==> src/rtl/complete_cdb_arbiter_if.sv <==
// rtl/complete_cdb_arbiter_if.sv - FU completion channels in, CDB lanes and fu_free out.
interface complete_cdb_arbiter_if #(
  parameter int NUM_CH = 8,
  parameter int CDB_W  = 2,
  parameter int XLEN   = 32,
  parameter int PREG_W = 6,
  parameter int ROB_W  = 5
);
  logic [NUM_CH-1:0]        in_valid;
  logic [NUM_CH*PREG_W-1:0] in_dest_idx;
  logic [NUM_CH*XLEN-1:0]   in_result;
  logic [NUM_CH*XLEN-1:0]   in_npc;
  logic [NUM_CH-1:0]        in_take_br;
  logic [NUM_CH*ROB_W-1:0]  in_rob_idx;
  logic [NUM_CH-1:0]        in_ready;

  logic [CDB_W-1:0]         cdb_valid;
  logic [CDB_W-1:0]         cdb_wr_en;
  logic [CDB_W*PREG_W-1:0]  cdb_idx;
  logic [CDB_W*XLEN-1:0]    cdb_data;
  logic [CDB_W*ROB_W-1:0]   cdb_rob_idx;
  logic [NUM_CH-1:0]        fu_free;

  modport slave (
    input  in_valid, in_dest_idx, in_result, in_npc, in_take_br, in_rob_idx,
    output in_ready, cdb_valid, cdb_wr_en, cdb_idx, cdb_data, cdb_rob_idx, fu_free
  );

  modport master (
    output in_valid, in_dest_idx, in_result, in_npc, in_take_br, in_rob_idx,
    input  in_ready, cdb_valid, cdb_wr_en, cdb_idx, cdb_data, cdb_rob_idx, fu_free
  );
endinterface

==> src/rtl/complete_cdb_arbiter.sv <==
// rtl/complete_cdb_arbiter.sv - per-channel 1-entry buffers broadcast on CDB_W lanes by rotating priority.
// Optional same-cycle bypass of empty channels: define CDB_BYPASS_EN.
module complete_cdb_arbiter #(
  parameter int NUM_CH = 8,
  parameter int CDB_W  = 2,
  parameter int XLEN   = 32,
  parameter int PREG_W = 6,
  parameter int ROB_W  = 5
) (
  input logic                    clock,
  input logic                    reset,
  input logic                    squash,
  complete_cdb_arbiter_if.slave  bus
);
  localparam int PTR_W = (NUM_CH > 1) ? $clog2(NUM_CH) : 1;

  logic [NUM_CH-1:0] buf_valid;
  logic [PREG_W-1:0] buf_dest [NUM_CH];
  logic [XLEN-1:0]   buf_data [NUM_CH];
  logic [ROB_W-1:0]  buf_rob  [NUM_CH];
  logic [PTR_W-1:0]  rr_ptr;
  logic [PTR_W-1:0]  rr_next;

  logic              blocked;
  logic [NUM_CH-1:0] grant;
  logic [NUM_CH-1:0] accept;
  logic [NUM_CH-1:0] bypassed;
  logic [XLEN-1:0]   in_data [NUM_CH];
  logic [PTR_W-1:0]  lane_src [CDB_W];
  logic [CDB_W-1:0]  lane_used;
  logic [CDB_W-1:0]  lane_byp;

  // Reset is async, so gating here keeps every output low while it is held.
  assign blocked = reset | squash;

  always_comb begin
    for (int i = 0; i < NUM_CH; i++) begin
      in_data[i] = bus.in_take_br[i] ? bus.in_npc[i*XLEN +: XLEN]
                                     : bus.in_result[i*XLEN +: XLEN];
    end
  end

  always_comb begin
    int c;
    int cnt;
    c         = 0;
    cnt       = 0;
    grant     = '0;
    lane_used = '0;
    lane_byp  = '0;
    rr_next   = rr_ptr;
    for (int k = 0; k < CDB_W; k++) lane_src[k] = '0;
    if (!blocked) begin
      for (int j = 0; j < NUM_CH; j++) begin
        c = int'(rr_ptr) + j;
        if (c >= NUM_CH) c = c - NUM_CH;
        if (buf_valid[c] && cnt < CDB_W) begin
          grant[c]      = 1'b1;
          lane_src[cnt] = PTR_W'(c);
          lane_used[cnt] = 1'b1;
          cnt           = cnt + 1;
          rr_next       = (c == NUM_CH - 1) ? '0 : PTR_W'(c + 1);
        end
      end
`ifdef CDB_BYPASS_EN
      // Empty channels with fresh input rank behind every buffered one.
      for (int j = 0; j < NUM_CH; j++) begin
        c = int'(rr_ptr) + j;
        if (c >= NUM_CH) c = c - NUM_CH;
        if (!buf_valid[c] && bus.in_valid[c] && cnt < CDB_W) begin
          grant[c]       = 1'b1;
          lane_src[cnt]  = PTR_W'(c);
          lane_used[cnt] = 1'b1;
          lane_byp[cnt]  = 1'b1;
          cnt            = cnt + 1;
          rr_next        = (c == NUM_CH - 1) ? '0 : PTR_W'(c + 1);
        end
      end
`endif
    end
  end

  always_comb begin
    int s;
    s               = 0;
    bus.cdb_valid   = lane_used;
    bus.cdb_wr_en   = '0;
    bus.cdb_idx     = '0;
    bus.cdb_data    = '0;
    bus.cdb_rob_idx = '0;
    for (int k = 0; k < CDB_W; k++) begin
      s = int'(lane_src[k]);
      if (lane_used[k]) begin
        if (lane_byp[k]) begin
          bus.cdb_idx[k*PREG_W +: PREG_W]    = bus.in_dest_idx[s*PREG_W +: PREG_W];
          bus.cdb_data[k*XLEN +: XLEN]       = in_data[s];
          bus.cdb_rob_idx[k*ROB_W +: ROB_W]  = bus.in_rob_idx[s*ROB_W +: ROB_W];
        end else begin
          bus.cdb_idx[k*PREG_W +: PREG_W]    = buf_dest[s];
          bus.cdb_data[k*XLEN +: XLEN]       = buf_data[s];
          bus.cdb_rob_idx[k*ROB_W +: ROB_W]  = buf_rob[s];
        end
        // Zero-register completions still broadcast so the ROB can retire them.
        bus.cdb_wr_en[k] = (bus.cdb_idx[k*PREG_W +: PREG_W] != '0);
      end
    end
  end

  assign bus.fu_free  = grant;
  assign bus.in_ready = blocked ? '0 : (~buf_valid | grant);
  assign accept       = bus.in_valid & bus.in_ready;
  assign bypassed     = grant & ~buf_valid;

  always_ff @(posedge clock or posedge reset) begin
    if (reset) begin
      buf_valid <= '0;
      rr_ptr    <= '0;
      for (int i = 0; i < NUM_CH; i++) begin
        buf_dest[i] <= '0;
        buf_data[i] <= '0;
        buf_rob[i]  <= '0;
      end
    end else if (squash) begin
      buf_valid <= '0;
      rr_ptr    <= '0;
    end else begin
      buf_valid <= (buf_valid & ~grant) | (accept & ~bypassed);
      rr_ptr    <= rr_next;
      for (int i = 0; i < NUM_CH; i++) begin
        if (accept[i] && !bypassed[i]) begin
          buf_dest[i] <= bus.in_dest_idx[i*PREG_W +: PREG_W];
          buf_data[i] <= in_data[i];
          buf_rob[i]  <= bus.in_rob_idx[i*ROB_W +: ROB_W];
        end
      end
    end
  end
endmodule

==> src/flat_wrapper.sv <==
// flat-port wrapper written by rule: the top's interface ports become plain ports
module complete_cdb_arbiter_flat 
#(
  parameter int NUM_CH = 8,
  parameter int CDB_W  = 2,
  parameter int XLEN   = 32,
  parameter int PREG_W = 6,
  parameter int ROB_W  = 5
)
  (clock, reset, squash, bus_in_valid, bus_in_dest_idx, bus_in_result, bus_in_npc, bus_in_take_br, bus_in_rob_idx, bus_in_ready, bus_cdb_valid, bus_cdb_wr_en, bus_cdb_idx, bus_cdb_data, bus_cdb_rob_idx, bus_fu_free);
  complete_cdb_arbiter_if #(.NUM_CH(NUM_CH), .CDB_W(CDB_W), .XLEN(XLEN), .PREG_W(PREG_W), .ROB_W(ROB_W)) bus_i ();
  input logic clock;
  input logic reset;
  input logic squash;
  input wire logic [$bits(bus_i.in_valid)-1:0] bus_in_valid;
  input wire logic [$bits(bus_i.in_dest_idx)-1:0] bus_in_dest_idx;
  input wire logic [$bits(bus_i.in_result)-1:0] bus_in_result;
  input wire logic [$bits(bus_i.in_npc)-1:0] bus_in_npc;
  input wire logic [$bits(bus_i.in_take_br)-1:0] bus_in_take_br;
  input wire logic [$bits(bus_i.in_rob_idx)-1:0] bus_in_rob_idx;
  output wire logic [$bits(bus_i.in_ready)-1:0] bus_in_ready;
  output wire logic [$bits(bus_i.cdb_valid)-1:0] bus_cdb_valid;
  output wire logic [$bits(bus_i.cdb_wr_en)-1:0] bus_cdb_wr_en;
  output wire logic [$bits(bus_i.cdb_idx)-1:0] bus_cdb_idx;
  output wire logic [$bits(bus_i.cdb_data)-1:0] bus_cdb_data;
  output wire logic [$bits(bus_i.cdb_rob_idx)-1:0] bus_cdb_rob_idx;
  output wire logic [$bits(bus_i.fu_free)-1:0] bus_fu_free;
  assign bus_i.in_valid = bus_in_valid;
  assign bus_i.in_dest_idx = bus_in_dest_idx;
  assign bus_i.in_result = bus_in_result;
  assign bus_i.in_npc = bus_in_npc;
  assign bus_i.in_take_br = bus_in_take_br;
  assign bus_i.in_rob_idx = bus_in_rob_idx;
  assign bus_in_ready = bus_i.in_ready;
  assign bus_cdb_valid = bus_i.cdb_valid;
  assign bus_cdb_wr_en = bus_i.cdb_wr_en;
  assign bus_cdb_idx = bus_i.cdb_idx;
  assign bus_cdb_data = bus_i.cdb_data;
  assign bus_cdb_rob_idx = bus_i.cdb_rob_idx;
  assign bus_fu_free = bus_i.fu_free;
  complete_cdb_arbiter #(.NUM_CH(NUM_CH), .CDB_W(CDB_W), .XLEN(XLEN), .PREG_W(PREG_W), .ROB_W(ROB_W)) u_core (.clock(clock), .reset(reset), .squash(squash), .bus(bus_i));
endmodule
==> config.mk <==
export PLATFORM = ihp-sg13g2
export DESIGN_NAME = complete_cdb_arbiter_flat
export DESIGN_NICKNAME = d
export VERILOG_FILES = /design/src/rtl/complete_cdb_arbiter_if.sv /design/src/rtl/complete_cdb_arbiter.sv /design/src/flat_wrapper.sv
export SDC_FILE = /design/constraint.sdc
export NUM_CORES = 1
export LEC_CHECK = 0
export BUFFER_PORTS_ARGS = -buffer_cell sg13g2_buf_2
export CAP_MARGIN = 20
export CORE_ASPECT_RATIO = 1.25
export CORE_UTILIZATION = 56
export CTS_CLUSTER_SIZE = 7
export DETAILED_ROUTE_END_ITERATION = 10
export PLACE_DENSITY_LB_ADDON = 0.1
export SYNTH_ARGS = -nofsm -noshare
export SYNTH_HDL_FRONTEND = slang
export SYNTH_SLANG_ARGS = --single-unit
==> constraint.sdc <==
create_clock -name clock -period 9.2 [get_ports clock]
set_input_delay 0.92 -clock clock [delete_from_list [all_inputs] [get_ports clock]]
set_output_delay 0.92 -clock clock [all_outputs]
set_load 0.01 [all_outputs]
Word level (Yosys, flattened, before mapping)
Index checks and enable logic that the tools add are counted. Widths: inputs -> output; s select.

Shift-type cells: 0. $add $sub $neg: 29. Equality and inequality tests: 9. Bitwise gates (word level): 34. Mux-type cells: 209. Reduce and logical (&&, ||, !) cells: 57. $lt $le $gt $ge: 61. Multiply operators: 0. Divide/modulo/power cells: 0.

Operators by type and width (number): $mux 32 (43); $ge 32x1->1 const B (15); $lt 32x3->1 const B (14); $eq 32x4->1 const B (8); $lt 32x5->1 const B (8); $ge 32x2->1 const B (7); $ge 32x5->1 const B (7); $lt 32x1->1 const B (7); $not 32->32 (7); $sub 32x5->32 const B (7); $add 32x2->32 const B (6); $bmux 32 s3 (2); $mux 8 (18); $mux 6 (22); $mux 3 (27); $or 8x8->8 (9); $ge 32x4->1 const B (2); $not 3->32 (2); $bwmux 6 (7); $logic_and 1x1->1 (37); $bmux 6 s3 (2); $mux 1 (36); $and 8x8->8 (4); $bmux 5 s3 (2); 22 further kinds (100).

ROM bits: 0. Bits in latches: 0. Memories kept: 0. Memory bits (writable): 0. Bits in registers: 355. Word-level logic and storage cells: 425. Output and inout bits: 106. Input port bits: 619.

Logic depth before layout (Yosys ltp)
Gate-level depths: netlist of the first run.

Depth after elaboration: 47. Mapped depth: 22. Mapped depth without buffers: 13.

Worst setup path before layout of the first run
Ideal clock, no wire load.

Path type: input to register. From: input reset. To: register u_core.rr_ptr[1]. Data required time: 9076 ps. Slack: 2287 ps. Cell stages on the path: 5. Library setup time: 124 ps. Buffers on the path: 0. Arrival: 6789 ps. Path through: inv_1 -> o21ai_1 -> nor3_1 -> xnor2_1 -> nor2_1.

Longest elaborated chain between the ends: 3.

Ends and longest elaborated chain: start: declaration (RTL line flat_wrapper.sv:13) `input logic reset;`; $or 1x1->1 (RTL line complete_cdb_arbiter.sv:34) `assign blocked = reset | squash;`; $ne 2x2->1 (no line); $reduce_and 2->1 (no line); end signal: assignment (RTL line complete_cdb_arbiter.sv:128) `rr_ptr <= rr_next;`; end: declaration (RTL line complete_cdb_arbiter.sv:21) `logic [PTR_W-1:0] rr_ptr;`.

Every way passes these cells. A chain may end at the register's enable or synchronous reset.

Worst setup path after layout of the first run
From: register u_core.rr_ptr[2]. To: output bus_cdb_data[48].

Longest elaborated chain between the ends: 45. Elaborated cells between the ends (all ways): 221. Classes of those cells: add/sub (21); order compare (43); mux (121); bitwise (15); reduce/logical (21).

Ends and longest elaborated chain: $sub 3x4->5 / $ge 3x4->1 (equally long branches) (RTL line complete_cdb_arbiter.sv:56) `if (c >= NUM_CH) c = c - NUM_CH;`; $mux 32 (RTL line complete_cdb_arbiter.sv:56); $mux 32 (RTL line complete_cdb_arbiter.sv:53) `if (!blocked) begin`; $bmux 1 s3 (RTL line complete_cdb_arbiter.sv:57) `if (buf_valid[c] && cnt < CDB_W) begin`; $mux 1 (implied by the code) (2 in a row) (RTL line complete_cdb_arbiter.sv:57); $mux 1 (RTL line complete_cdb_arbiter.sv:57); $mux 32 (RTL line complete_cdb_arbiter.sv:53); $lt 32x3->1 (RTL line complete_cdb_arbiter.sv:57, complete_cdb_arbiter.sv:60); [... 27 more ...]; $demux 3 s1 (RTL line complete_cdb_arbiter.sv:59) `lane_src[cnt] = PTR_W'(c);`; $bwmux 6 (RTL line complete_cdb_arbiter.sv:59); $mux 6 (RTL line complete_cdb_arbiter.sv:57); $mux 6 (RTL line complete_cdb_arbiter.sv:53); $not 3->32; $bmux 32 s3 (RTL line complete_cdb_arbiter.sv:100) `bus.cdb_data[k*XLEN +: XLEN] = buf_data[s];`; $mux 32 (implied by the code) (2 in a row) (RTL line complete_cdb_arbiter.sv:100); $mux 32 * (RTL line complete_cdb_arbiter.sv:93) `if (lane_used[k]) begin`; end: declaration (RTL line flat_wrapper.sv:25) `output wire logic [$bits(bus_i.cdb_data)-1:0] bus_cdb_data;`.

Every way passes the cells marked *; elsewhere a longest branch is shown, timed or not. The select of a mux whose other input is x is not followed.

==> results.md, run 1 <==
- CP max-delay cell: a221oi_1
- Placed Cells: approximately 3.6k
- CTS tree: built
- CTS resizes: 0
- Metal4 WL: 9.52 mm
- Postcts setup bufs: 0
- Worst EP arrival: 5290 ps
- Post-synthesis xor/xnor area fraction: 0.00220
- DR pass1 iterations: 5
- Tap cells: 0
- NumNets Final: 4312
- Largest net degree at the start of global routing: 9
- Largest family of logic cells by synthesized area: multiplexers
- DR DRC count: 0
- Number of fill cells in the layout: 4072
- Worst vdd ir: 0.00221 V
- TNS Setup: 0 ps
- Initial antenna violation count: 0
- Crit path kind: flop to primary output
- Flops & latches, synth: about 360
- Final hold vios: 0
- Clk slew on worst S/H paths: 20 ps
- CTS Buf Count: 60
- Crit path max-delay family: buffers and inverters
- Slew Limit Fails: 0
- Detail Route Antenna Nets: 0
- Die ar.: between 100000 and 150000 sq um
- Mux share of post-synthesis cell area: 0.215
- Clock Latency Late Sink: 290 ps
- Root Driver: buf_16
- Hold Crit Class: flop to flop
- Row cnt: between 80 and 90
- First-pass GRT wire length: around 200 mm
- Area delta synth->final: 19.3%
- Max Cap Viol: 0
- Die width: 292 um
- Critical path cell sequence: buf_1 > buf_1 > mux2_1 > mux4_1 > buf_1 > nor3_2 > nand4_1 > and3_1 > a22oi_1 > nand2_2 > a221oi_1 > buf_1 > buf_1 > buf_1 > buf_1 > mux4_1 > nand2_1 > a21oi_1 > buf_2
- ANT cells: 0
- Clock sinks: 355
- Cells after Synth: 2801
- Status: finished clean
- GPL Wtd Cong: 0.659
- Worst Max-Slew Pin Slew: 871 ps
- Count leader, synth: a21oi_1
- Crit path capture type: primary output
- Non-filler instance count after layout: approximately 3.7k
- Ys Warns: 1
- PortBufs: approximately 720
- I/O pin count: 725
- RSZ-0062 raised after global routing: no
- Buf/Inv on CP: 8
- Pwr/cell area: 118 nW/um^2
- Syn Std Cell Area: 46100 sq um
- Hold-fix buffers at CTS: 0
- Synth top area cells: dfrbpq_1 38%, mux4_1 11%, mux2_1 10%
- Fmax: 0.161 GHz
- Crit share post-route: 0.675
- Total Power: 6.52 mW
- Largest stage delay on the critical path: 680 ps
- Vias/cell: between 6 and 7
- Minimum clock period: 6210 ps
- Most used cell, CP: buf_1
- Leak: 2010 nW
- Routed vias: 24.9k
- Final setup fails: 0
- Sequential area share after synthesis: 0.377
- Post-DP HPWL: 119 mm
- Htree depth: 3
- Die Span Y: 356 um
- Wl on Metal2: 63.4 mm
- Starting density of the core: 0.567
- Final wirelength: 142 mm
- Synth top area share: 0.377
- Mean post-synth cell area: approximately 16 sq um
- Netlist cell types: around 40
- Hold WS: 298 ps
- Largest fanout on the critical path: 8
- Synth Flop Type: dfrbpq_1
- Initial drt markers: 1643
- Grt ovf: 0
- Share of layout cells above drive strength 1: 0.223
- Post-route clock skew: 14.4 ps
- Startpoint types: flop
- Most frequent cells after synthesis: 459 x a21oi_1, 355 x dfrbpq_1, 297 x nand2_1
- Vias in the first global route: 25.1k
- Post-synthesis compound-gate area fraction: 0.148
- Maximum root-to-sink buffer count: 3
- Wire per inst: 38.3 um
- Cell taking the most area after synthesis: dfrbpq_1
- Detail Route Metal3 WL: 68.6 mm
- Rel. slew slack: 0.653
- Total Routing Usage GR: 0.172
- Placeable Area: roughly 81000 sq um
- Simple-Gate Fraction of Synth Area: 0.180
- Syn_nets: 3420
- Max-fanout violation count: 0
- Worst endpoint required time: 8280 ps
## cells in the final DEF (no fill, tap or decap), types with 19 or more instances in the layout
master	n
buf_2	724
inv_1	19
and2_1	65
nor2_1	275
nand2b_1	21
a21oi_1	459
nand3_1	19
o21ai_1	217
dfrbpq_1	355
buf_1	389
nand2_1	297
mux2_1	262
nor2b_1	235
mux4_1	135
buf_16	65
nor3_1	28
## final cells by class
cell class                 count  area, sq um  share of cell area
multi-input combinational   2141        25200               0.457
sequential                   355        17400               0.316
timing repair buffer        1113         9390               0.171
clock buffer                  65         2950              0.0536
inverter                      22          129             0.00234
clock inverter                 1         7.26            0.000132
## per-layer routing
layer	GRT usage	vias to the layer above	share of wire
Metal1	-	12045	-
Metal2	0.387	11642	0.45
Metal3	0.297	1206	0.48
Metal4	0.0132	23	0.067
Metal5	0.000431	-	0.0014
## metrics by stage
stage	cell area, sq um	utilization	setup slack, ps
floorplan	46100	-	2080
global placement	52100	0.640	3580
detailed placement	52100	0.640	3450
CTS	55000	0.676	3090
global route	55000	0.676	2740
finish	55000	0.676	2990
## tightest hold or removal path: cells and delay by family (launching register included)
| kind | cells | cell delay [ps] |
|---|---|---|
| compound gates | 1 | 40 |
| flops | 1 | 180 |
| simple gates | 1 | 50 |
## report_power, final
part | internal [mW] | switching, mW
Combinational | 1.07 | 1.19
Clock | 1.03 | 0.502
Sequential | 2.52 | 0.212
Total | 4.61 | 1.90
## cell families after synthesis
| family | Yosys count |
|---|---|
| muxes | 398 |
| AOI/OAI and AO/OA | 731 |
| and+or+nand+nor | 1005 |
| DFF | 355 |
| buffers and inverters | 305 |
| xor gates and xnor gates | 7 |
## registers in the layout, indices dropped and copies added (netlist names)
register          count
u_core.buf_dest      48
u_core.buf_rob       40
u_core.buf_valid      8
u_core.buf_data     256
u_core.rr_ptr         3
## path summary, 6_finish.rpt
kind | start | slack, ps | end | cells after the start
min in group asynchronous | reset | 940 | u_core.buf_valid[0]$_DFF_PP0_ | 2
min | u_core.buf_data[108]$_DFFE_PP0P_ | 300 | u_core.buf_data[108]$_DFFE_PP0P_ | 2
max | u_core.rr_ptr[2]$_DFFE_PP0P_ | 2990 | bus_cdb_data[48] | 19
max in group asynchronous | reset | 6470 | u_core.buf_data[182]$_DFFE_PP0P_ | 9
max reg2reg | u_core.rr_ptr[2]$_DFFE_PP0P_ | 4560 | u_core.buf_data[151]$_DFFE_PP0P_ | 22
min reg2reg | u_core.buf_data[108]$_DFFE_PP0P_ | 300 | u_core.buf_data[108]$_DFFE_PP0P_ | 2
No activity file was read; power rests on OpenSTA's default activity.
==> run 2, diff against run 1 <==
Settings changed: ABC_AREA set to 1, CORE_UTILIZATION 56 to 50.
Clock period 9.2 ns to 5.6 ns, I/O delays scaled along.
==> run 2 against run 1 <==
  * First-iteration DRC count is 50% higher
  * Register-to-register slack worse by 3400 ps
  * Critical path depth is 11 higher
  * Largest power group is now combinational cells
  * Highest routed layer unchanged
==> results.md, run 2 <==
- Status: finished clean
- Synth top area cells: dfrbpq_1 38%, o21ai_1 16%, a21oi_1 8.3%
- Total Power: 11.6 mW (+78%)
- Slew Limit Fails: 0 (unchanged)
- R2r startpoint: u_core.rr_ptr[0]$_DFFE_PP0P_
- Rel. slew slack: 0.792 (+0.139)
- Largest net degree at the start of global routing: 9 (unchanged)
- Placeable Area: 91200 sq um (+12%)
- Worst vdd ir: 0.00699 V (+220%)
- Largest Register: u_core.buf_data
- CTS resizes: 0 (unchanged)
- Most frequent cells in the layout: 799 x o21ai_1, 731 x buf_2, 470 x nand2_1, 463 x buf_1, 420 x a21oi_1
- Syn_nets: 4102 (+20%)
- Most frequent cells after synthesis: 799 x o21ai_1, 470 x nand2_1, 420 x a21oi_1
- Total Routing Usage GR: 0.161 (-0.0107)
- Die width: 307 um (+5.1%)
- Worst endpoint required time: 5040 ps (-3240 ps)
- Hold Crit Class: flop to flop
- Largest stage delay on the critical path: 330 ps (-350 ps)
- Worst Setup SP: u_core.rr_ptr[0]$_DFFE_PP0P_
- Starting density of the core: 0.505 (-0.0616)
- Hold-fix buffers at CTS: 0 (unchanged)
- Final setup fails: 0 (unchanged)
- Netlist cell types: 35 (-15%)
- Row cnt: 89 (+6.0%)
- Share of layout cells above drive strength 1: 0.197 (-0.0254)
- Flops & latches, synth: 355 (unchanged)
- Clock sinks: 355 (unchanged)
- Number of fill cells in the layout: 5266 (+29%)
- Clk slew on worst S/H paths: 30 ps (about the same)
- DR pass1 iterations: 5 (unchanged)
- Worst Max-Slew Pin Slew: 523 ps (-349 ps)
- GPL Wtd Cong: 0.643 (-2.4%)
- I/O pin count: 725 (unchanged)
- Largest fanout on the critical path: 8 (unchanged)
- Initial drt markers: 2470 (+50%)
- CP max-delay cell: dfrbpq_1
- Startpoint types: flop
- Minimum clock period: 5070 ps
- Register-to-Register Path Depth: 28 (+27%)
- Cells after Synth: 3483 (+24%)
- Htree depth: 3 (unchanged)
- Final Cell Area: 54600 sq um (-0.76%)
- Sequential area share after synthesis: 0.377 (about the same)
- Cell taking the most area after synthesis: dfrbpq_1
- Max Cap Viol: 0 (unchanged)
- Vias in the first global route: 27.0k (+7.8%)
- NumNets Final: 5051 (+17%)
- Post-route clock skew: 12.5 ps (-1.90 ps)
- Ys Warns: 1 (unchanged)
- Die ar.: 115000 sq um (+11%)
- Final hold vios: 0 (unchanged)
- Count leader, synth: o21ai_1
- Routed vias: 28.1k (+13%)
- Maximum root-to-sink buffer count: 3 (unchanged)
- Pwr/cell area: 213 nW/um^2 (+80%)
- Tap cells: 0 (unchanged)
- Crit path capture type: primary output
- Clock Latency Late Sink: 290 ps (about the same)
- DP Area: 51600 sq um (-0.80%)
- First-pass GRT wire length: 209 mm (+3.6%)
- Wire per inst: 33.5 um (-13%)
- Detail Route Antenna Nets: 0 (unchanged)
- CTS tree: built
- CTS Buf Count: 60 (unchanged)
- Max FFs per register: 256 (unchanged)
- Synth Flop Type: dfrbpq_1
- R2R Path End: u_core.buf_data[153]$_DFFE_PP0P_
- Most used cell, CP: buf_1
- Syn Std Cell Area: 46100 sq um (about the same)
- Fmax: 0.197 GHz
- Worst EP arrival: 4510 ps (-780 ps)
- Leak: 2580 nW (+28%)
- Core Util, Final: 0.598 (-0.0776)
- Initial antenna violation count: 1 (+1)
- TNS Setup: 0 ps (unchanged)
- Grt ovf: 0 (unchanged)
- Vias/cell: 6.34 (-6.0%)
- Post-DP HPWL: 127 mm (+6.7%)
- DR DRC count: 0 (unchanged)
- Die Span Y: 374 um (+5.2%)
- Area delta synth->final: 18.5%
- Crit share post-route: 0.905
- Synth top area share: 0.377 (about the same)
- Crit path kind: flop to primary output
- Commonest non-fill, non-tap cell in the layout: o21ai_1
- Postcts setup bufs: 0 (unchanged)
- Final wirelength: 149 mm (+4.8%)
- RSZ-0062 raised after global routing: no
- Mean post-synth cell area: 13.2 sq um (-20%)
- Root Driver: buf_16
- Worst Setup EP: bus_cdb_data[43]
- Largest registers: u_core.buf_data (256), u_core.buf_dest (48), u_core.buf_rob (40)
- Max-fanout violation count: 0 (unchanged)
- R2r setup slk: 1140 ps (-3420 ps)
- ANT cells: 0 (unchanged)
- PortBufs: 724 (unchanged)
## run 2: worst min-delay path by stage
stage                                                start                               end  slack [ps]  cells after the start
after floorplan           u_core.buf_data[185]$_DFFE_PP0P_  u_core.buf_data[185]$_DFFE_PP0P_         270                      2
after global placement    u_core.buf_data[147]$_DFFE_PP0P_  u_core.buf_data[147]$_DFFE_PP0P_         280                      2
after detailed placement  u_core.buf_data[104]$_DFFE_PP0P_  u_core.buf_data[104]$_DFFE_PP0P_         280                      2
after CTS                 u_core.buf_data[104]$_DFFE_PP0P_  u_core.buf_data[104]$_DFFE_PP0P_         290                      2
after global routing      u_core.buf_data[102]$_DFFE_PP0P_  u_core.buf_data[102]$_DFFE_PP0P_         300                      2
final                     u_core.buf_data[207]$_DFFE_PP0P_  u_core.buf_data[207]$_DFFE_PP0P_         290                      2
## run 2: per-stage QoR
stage	std cells	hold slack, ps	setup WS, ps
5_1_grt	4436	300	179
4_1_cts	4436	288	588
2_1_floorplan	3483	267	1820
3_3_place_gp	4370	278	1000
6_report	4436	287	532
3_5_place_dp	4370	281	961
## run 2: critical path: cells and delay by family (launching register included)
| kind | cells | cell delay, ps |
|---|---|---|
| simple gates | 14 | 1710 |
| compound gates | 5 | 430 |
| flops | 1 | 330 |
| buf+inv | 11 | 1710 |
## run 2: layer usage
metal / vias up / track usage / wire length [um]
Metal3: 1269 / 0.279 / 71100
Metal5: - / 0.000299 / 684
Metal4: 55 / 0.0143 / 11800
Metal2: 12913 / 0.360 / 65000
Metal1: 13867 / - / -
## run 2: cell type report
cell class	instances	area, sq um	share of cell area
multi-input cells	2532	22600	0.415
flip-flops and latches	355	17400	0.319
repair buffers	1194	9990	0.183
clock buffers	65	2950	0.0540
inverters	289	1630	0.0298
clock inverters	1	7.26	0.000133
## run 2: logic make-up after synthesis
family	synth area share
and+or+nand+nor	0.227
xor gates and xnor gates	0.00126
DFF	0.377
muxes	0.00512
buffers and inverters	0.131
AOI/OAI and AO/OA	0.258
## run 2: report_power, final
part / switching [mW] / internal [mW] / total (mW)
logic: 3.24 / 1.51 / 4.75
registers: 0.279 / 4.08 / 4.36
clock network: 0.816 / 1.68 / 2.50
total: 4.33 / 7.28 / 11.6
==> run 3, diff against run 2 <==
Settings changed: CORE_UTILIZATION 50 to 57.
Clock period 5.6 ns to 5.9 ns, I/O delays scaled along.
==> run 3 against run 2 <==
  * Via count increased by 0.86%
  * Power down 5.3%
  * Register-to-register slack better by 260 ps
  * First-iteration DRC count down 8.1%
  * Design area down 0.15%
  * Sequential cell count stayed put
  * Cell count is 0.23% lower
  * Sequential power down 5.3%
  * Largest power group unchanged
  * Highest routed layer unchanged
==> results.md, run 3 (same netlist as run 2, synthesis figures left out) <==
- Status: finished clean
- CTS Buf Count: 60 (unchanged)
- Most frequent cells in the layout: 799 x o21ai_1, 726 x buf_2, 470 x nand2_1, 458 x buf_1, 420 x a21oi_1
- Hold Crit Class: flop to flop
- Sw Share: 0.372 (-0.000549)
- First-pass GRT wire length: 203 mm (-2.7%)
- Wire per inst: 32.3 um (-3.6%)
- R2r startpoint: u_core.rr_ptr[1]$_DFFE_PP0P_
- Commonest non-fill, non-tap cell in the layout: o21ai_1
- Grt ovf: 0 (unchanged)
- Area delta synth->final: 18.3%
- Placeable Area: 79700 sq um (-13%)
- Worst vdd ir: 0.0131 V (+88%)
- Starting density of the core: 0.578 (+0.0734)
- Routed vias: 28.3k (+0.86%)
- Detail Route Antenna Nets: 0 (unchanged)
- Net switching power: 4.10 mW (-5.4%)
- RSZ-0062 raised after global routing: no
- Initial antenna violation count: 0 (-1)
- Slew Limit Fails: 0 (unchanged)
- Crit share post-route: 0.886
- Worst endpoint required time: 5310 ps (+270 ps)
- DR DRC count: 0 (unchanged)
- Total Routing Usage GR: 0.176 (+0.0141)
- TNS Setup: 0 ps (unchanged)
- DR pass1 iterations: 5 (unchanged)
- Crit path kind: flop to primary output
- Post-route clock skew: 13.8 ps (+1.31 ps)
- Vias in the first global route: 26.9k (-0.39%)
- Largest fanout on the critical path: 8 (unchanged)
- Tap cells: 0 (unchanged)
- R2r setup slk: 1400 ps (+260 ps)
- Htree depth: 3 (unchanged)
- Seq pwr share: 0.376 (about the same)
- Leak: 1880 nW (-27%)
- Hold-fix buffers at CTS: 0 (unchanged)
- Postcts setup bufs: 0 (unchanged)
- Worst Max-Slew Pin Slew: 551 ps (+28.7 ps)
- Startpoint types: flop
- PortBufs: 724 (unchanged)
- Clock sinks: 355 (unchanged)
- Initial drt markers: 2270 (-8.1%)
- WHS Path Cells: 2 (unchanged)
- Clock Latency Late Sink: 300 ps (about the same)
- Register-to-Register Path Depth: 26 (-7.1%)
- Start point of the worst hold path: u_core.buf_data[169]$_DFFE_PP0P_
- CTS tree: built
- Final wirelength: 143 mm (-3.8%)
- Hold WS: 286 ps (-1.11 ps)
- Clk pwr share: 0.216 (about the same)
- Rel. slew slack: 0.780 (-0.0114)
- R2R Path End: u_core.buf_data[150]$_DFFE_PP0P_
- Pwr/cell area: 202 nW/um^2 (-5.2%)
- GPL Wtd Cong: 0.648 (+0.79%)
- Largest registers: u_core.buf_data (256), u_core.buf_dest (48), u_core.buf_rob (40)
- Final hold vios: 0 (unchanged)
- I/O pin count: 725 (unchanged)
- Max-fanout violation count: 0 (unchanged)
- WHS Endpoint: u_core.buf_data[169]$_DFFE_PP0P_
- NumNets Final: 5041 (-0.20%)
- Final setup fails: 0 (unchanged)
- Final Cell Area: 54500 sq um (-0.15%)
- Minimum clock period: 5220 ps
- Gate power share: 0.408 (about the same)
- Max FFs per register: 256 (unchanged)
- ANT cells: 0 (unchanged)
- Root Driver: buf_16
- Clk slew on worst S/H paths: 30 ps (about the same)
- Row cnt: 83 (-6.7%)
- Worst EP arrival: 4630 ps (+120 ps)
- Maximum root-to-sink buffer count: 3 (unchanged)
- Post-DP HPWL: 122 mm (-4.3%)
- Crit path capture type: primary output
- Vias/cell: 6.40 (+1.1%)
- Die width: 289 um (-5.6%)
- Die Span Y: 353 um (-5.7%)
- Die ar.: 102000 sq um (-11%)
- Fmax: roughly 0.19 GHz
- DP Area: 51600 sq um (-0.16%)
- Max Cap Viol: 0 (unchanged)
- Pint: 6.90 mW (-5.2%)
- Largest Register: u_core.buf_data
- Share of layout cells above drive strength 1: 0.197 (-0.000684)
- Largest net degree at the start of global routing: 9 (unchanged)
- CTS resizes: 0 (unchanged)
-- run 3: changes by cell type in the layout (fill, tap and decap cells not counted) --
cell and delta:
buf_2 -5, buf_1 -5
-- run 3: per-layer routing --
layer,vias to the layer above,wire (um),GRT usage
Metal4,48,12600,0.0145
Metal5,-,319,0
Metal3,1506,68300,0.299
Metal1,13838,-,-
Metal2,12954,61700,0.398
-- run 3: area by class of cell --
type | instances | area [sq um]
Sequential cell | 355 | 17400
Multi-Input combinational cell | 2532 | 22600
Inverter | 289 | 1630
Timing Repair Buffer | 1184 | 9910
Clock buffer | 65 | 2950
Clock inverter | 1 | 7.26
Fill cell | 4260 | 25100
-- run 3: through the flow --
| step | setup slack, ps | power [mW] | cells | util |
|---|---|---|---|---|
| 6_report | 675 | 11.0 | 4426 | 0.684 |
| 5_1_grt | 373 | 11.5 | 4426 | 0.684 |
| 4_1_cts | 781 | 10.8 | 4426 | 0.684 |
| 3_5_place_dp | 1130 | 8.48 | 4360 | 0.647 |
| 3_3_place_gp | 1250 | 8.44 | 4360 | 0.647 |
| 2_1_floorplan | 2090 | 7.42 | 3483 | - |
-- run 3: worst max-delay path by stage --
| stage | slack (ps) | from | to | cells past startpoint |
|---|---|---|---|---|
| floorplan | 2090 | reset | u_core.buf_data[0]$_DFFE_PP0P_ | 1 |
| global placement | 1250 | u_core.rr_ptr[1]$_DFFE_PP0P_ | bus_cdb_data[40] | 24 |
| detailed placement | 1130 | u_core.rr_ptr[1]$_DFFE_PP0P_ | bus_cdb_data[40] | 24 |
| CTS | 780 | u_core.rr_ptr[1]$_DFFE_PP0P_ | bus_cdb_data[40] | 24 |
| global route | 370 | u_core.rr_ptr[1]$_DFFE_PP0P_ | bus_cdb_data[40] | 24 |
| finish | 680 | u_core.rr_ptr[1]$_DFFE_PP0P_ | bus_cdb_data[40] | 24 |
-- run 3: power groups by stage --
stage | Sequential (mW) | Combinational (mW) | Clock (mW)
after floorplan | 4.06 | 3.35 | 0
after global placement | 4.14 | 4.30 | 0
after detailed placement | 4.14 | 4.33 | 0
after CTS | 4.13 | 4.36 | 2.36
after global routing | 4.17 | 4.87 | 2.44
final | 4.13 | 4.49 | 2.37
-- run 3: worst max-delay path, cell delays in order (launching register included) --
cell	delay, ps
dfrbpq_1	240
buf_1	170
buf_1	200
xnor2_1	320
a21oi_2	160
nand2_2	70
nand2_2	120
nor3_2	210
o21ai_1	130
nor2_2	160
nand2_2	140
nand3_1	170
nand2_2	110
a21oi_2	120
nand2_2	170
inv_4	60
nand3_1	70
a21oi_1	460
buf_1	280
buf_1	180
buf_1	200
buf_1	220
nand3_1	120
and3_1	150
buf_2	110
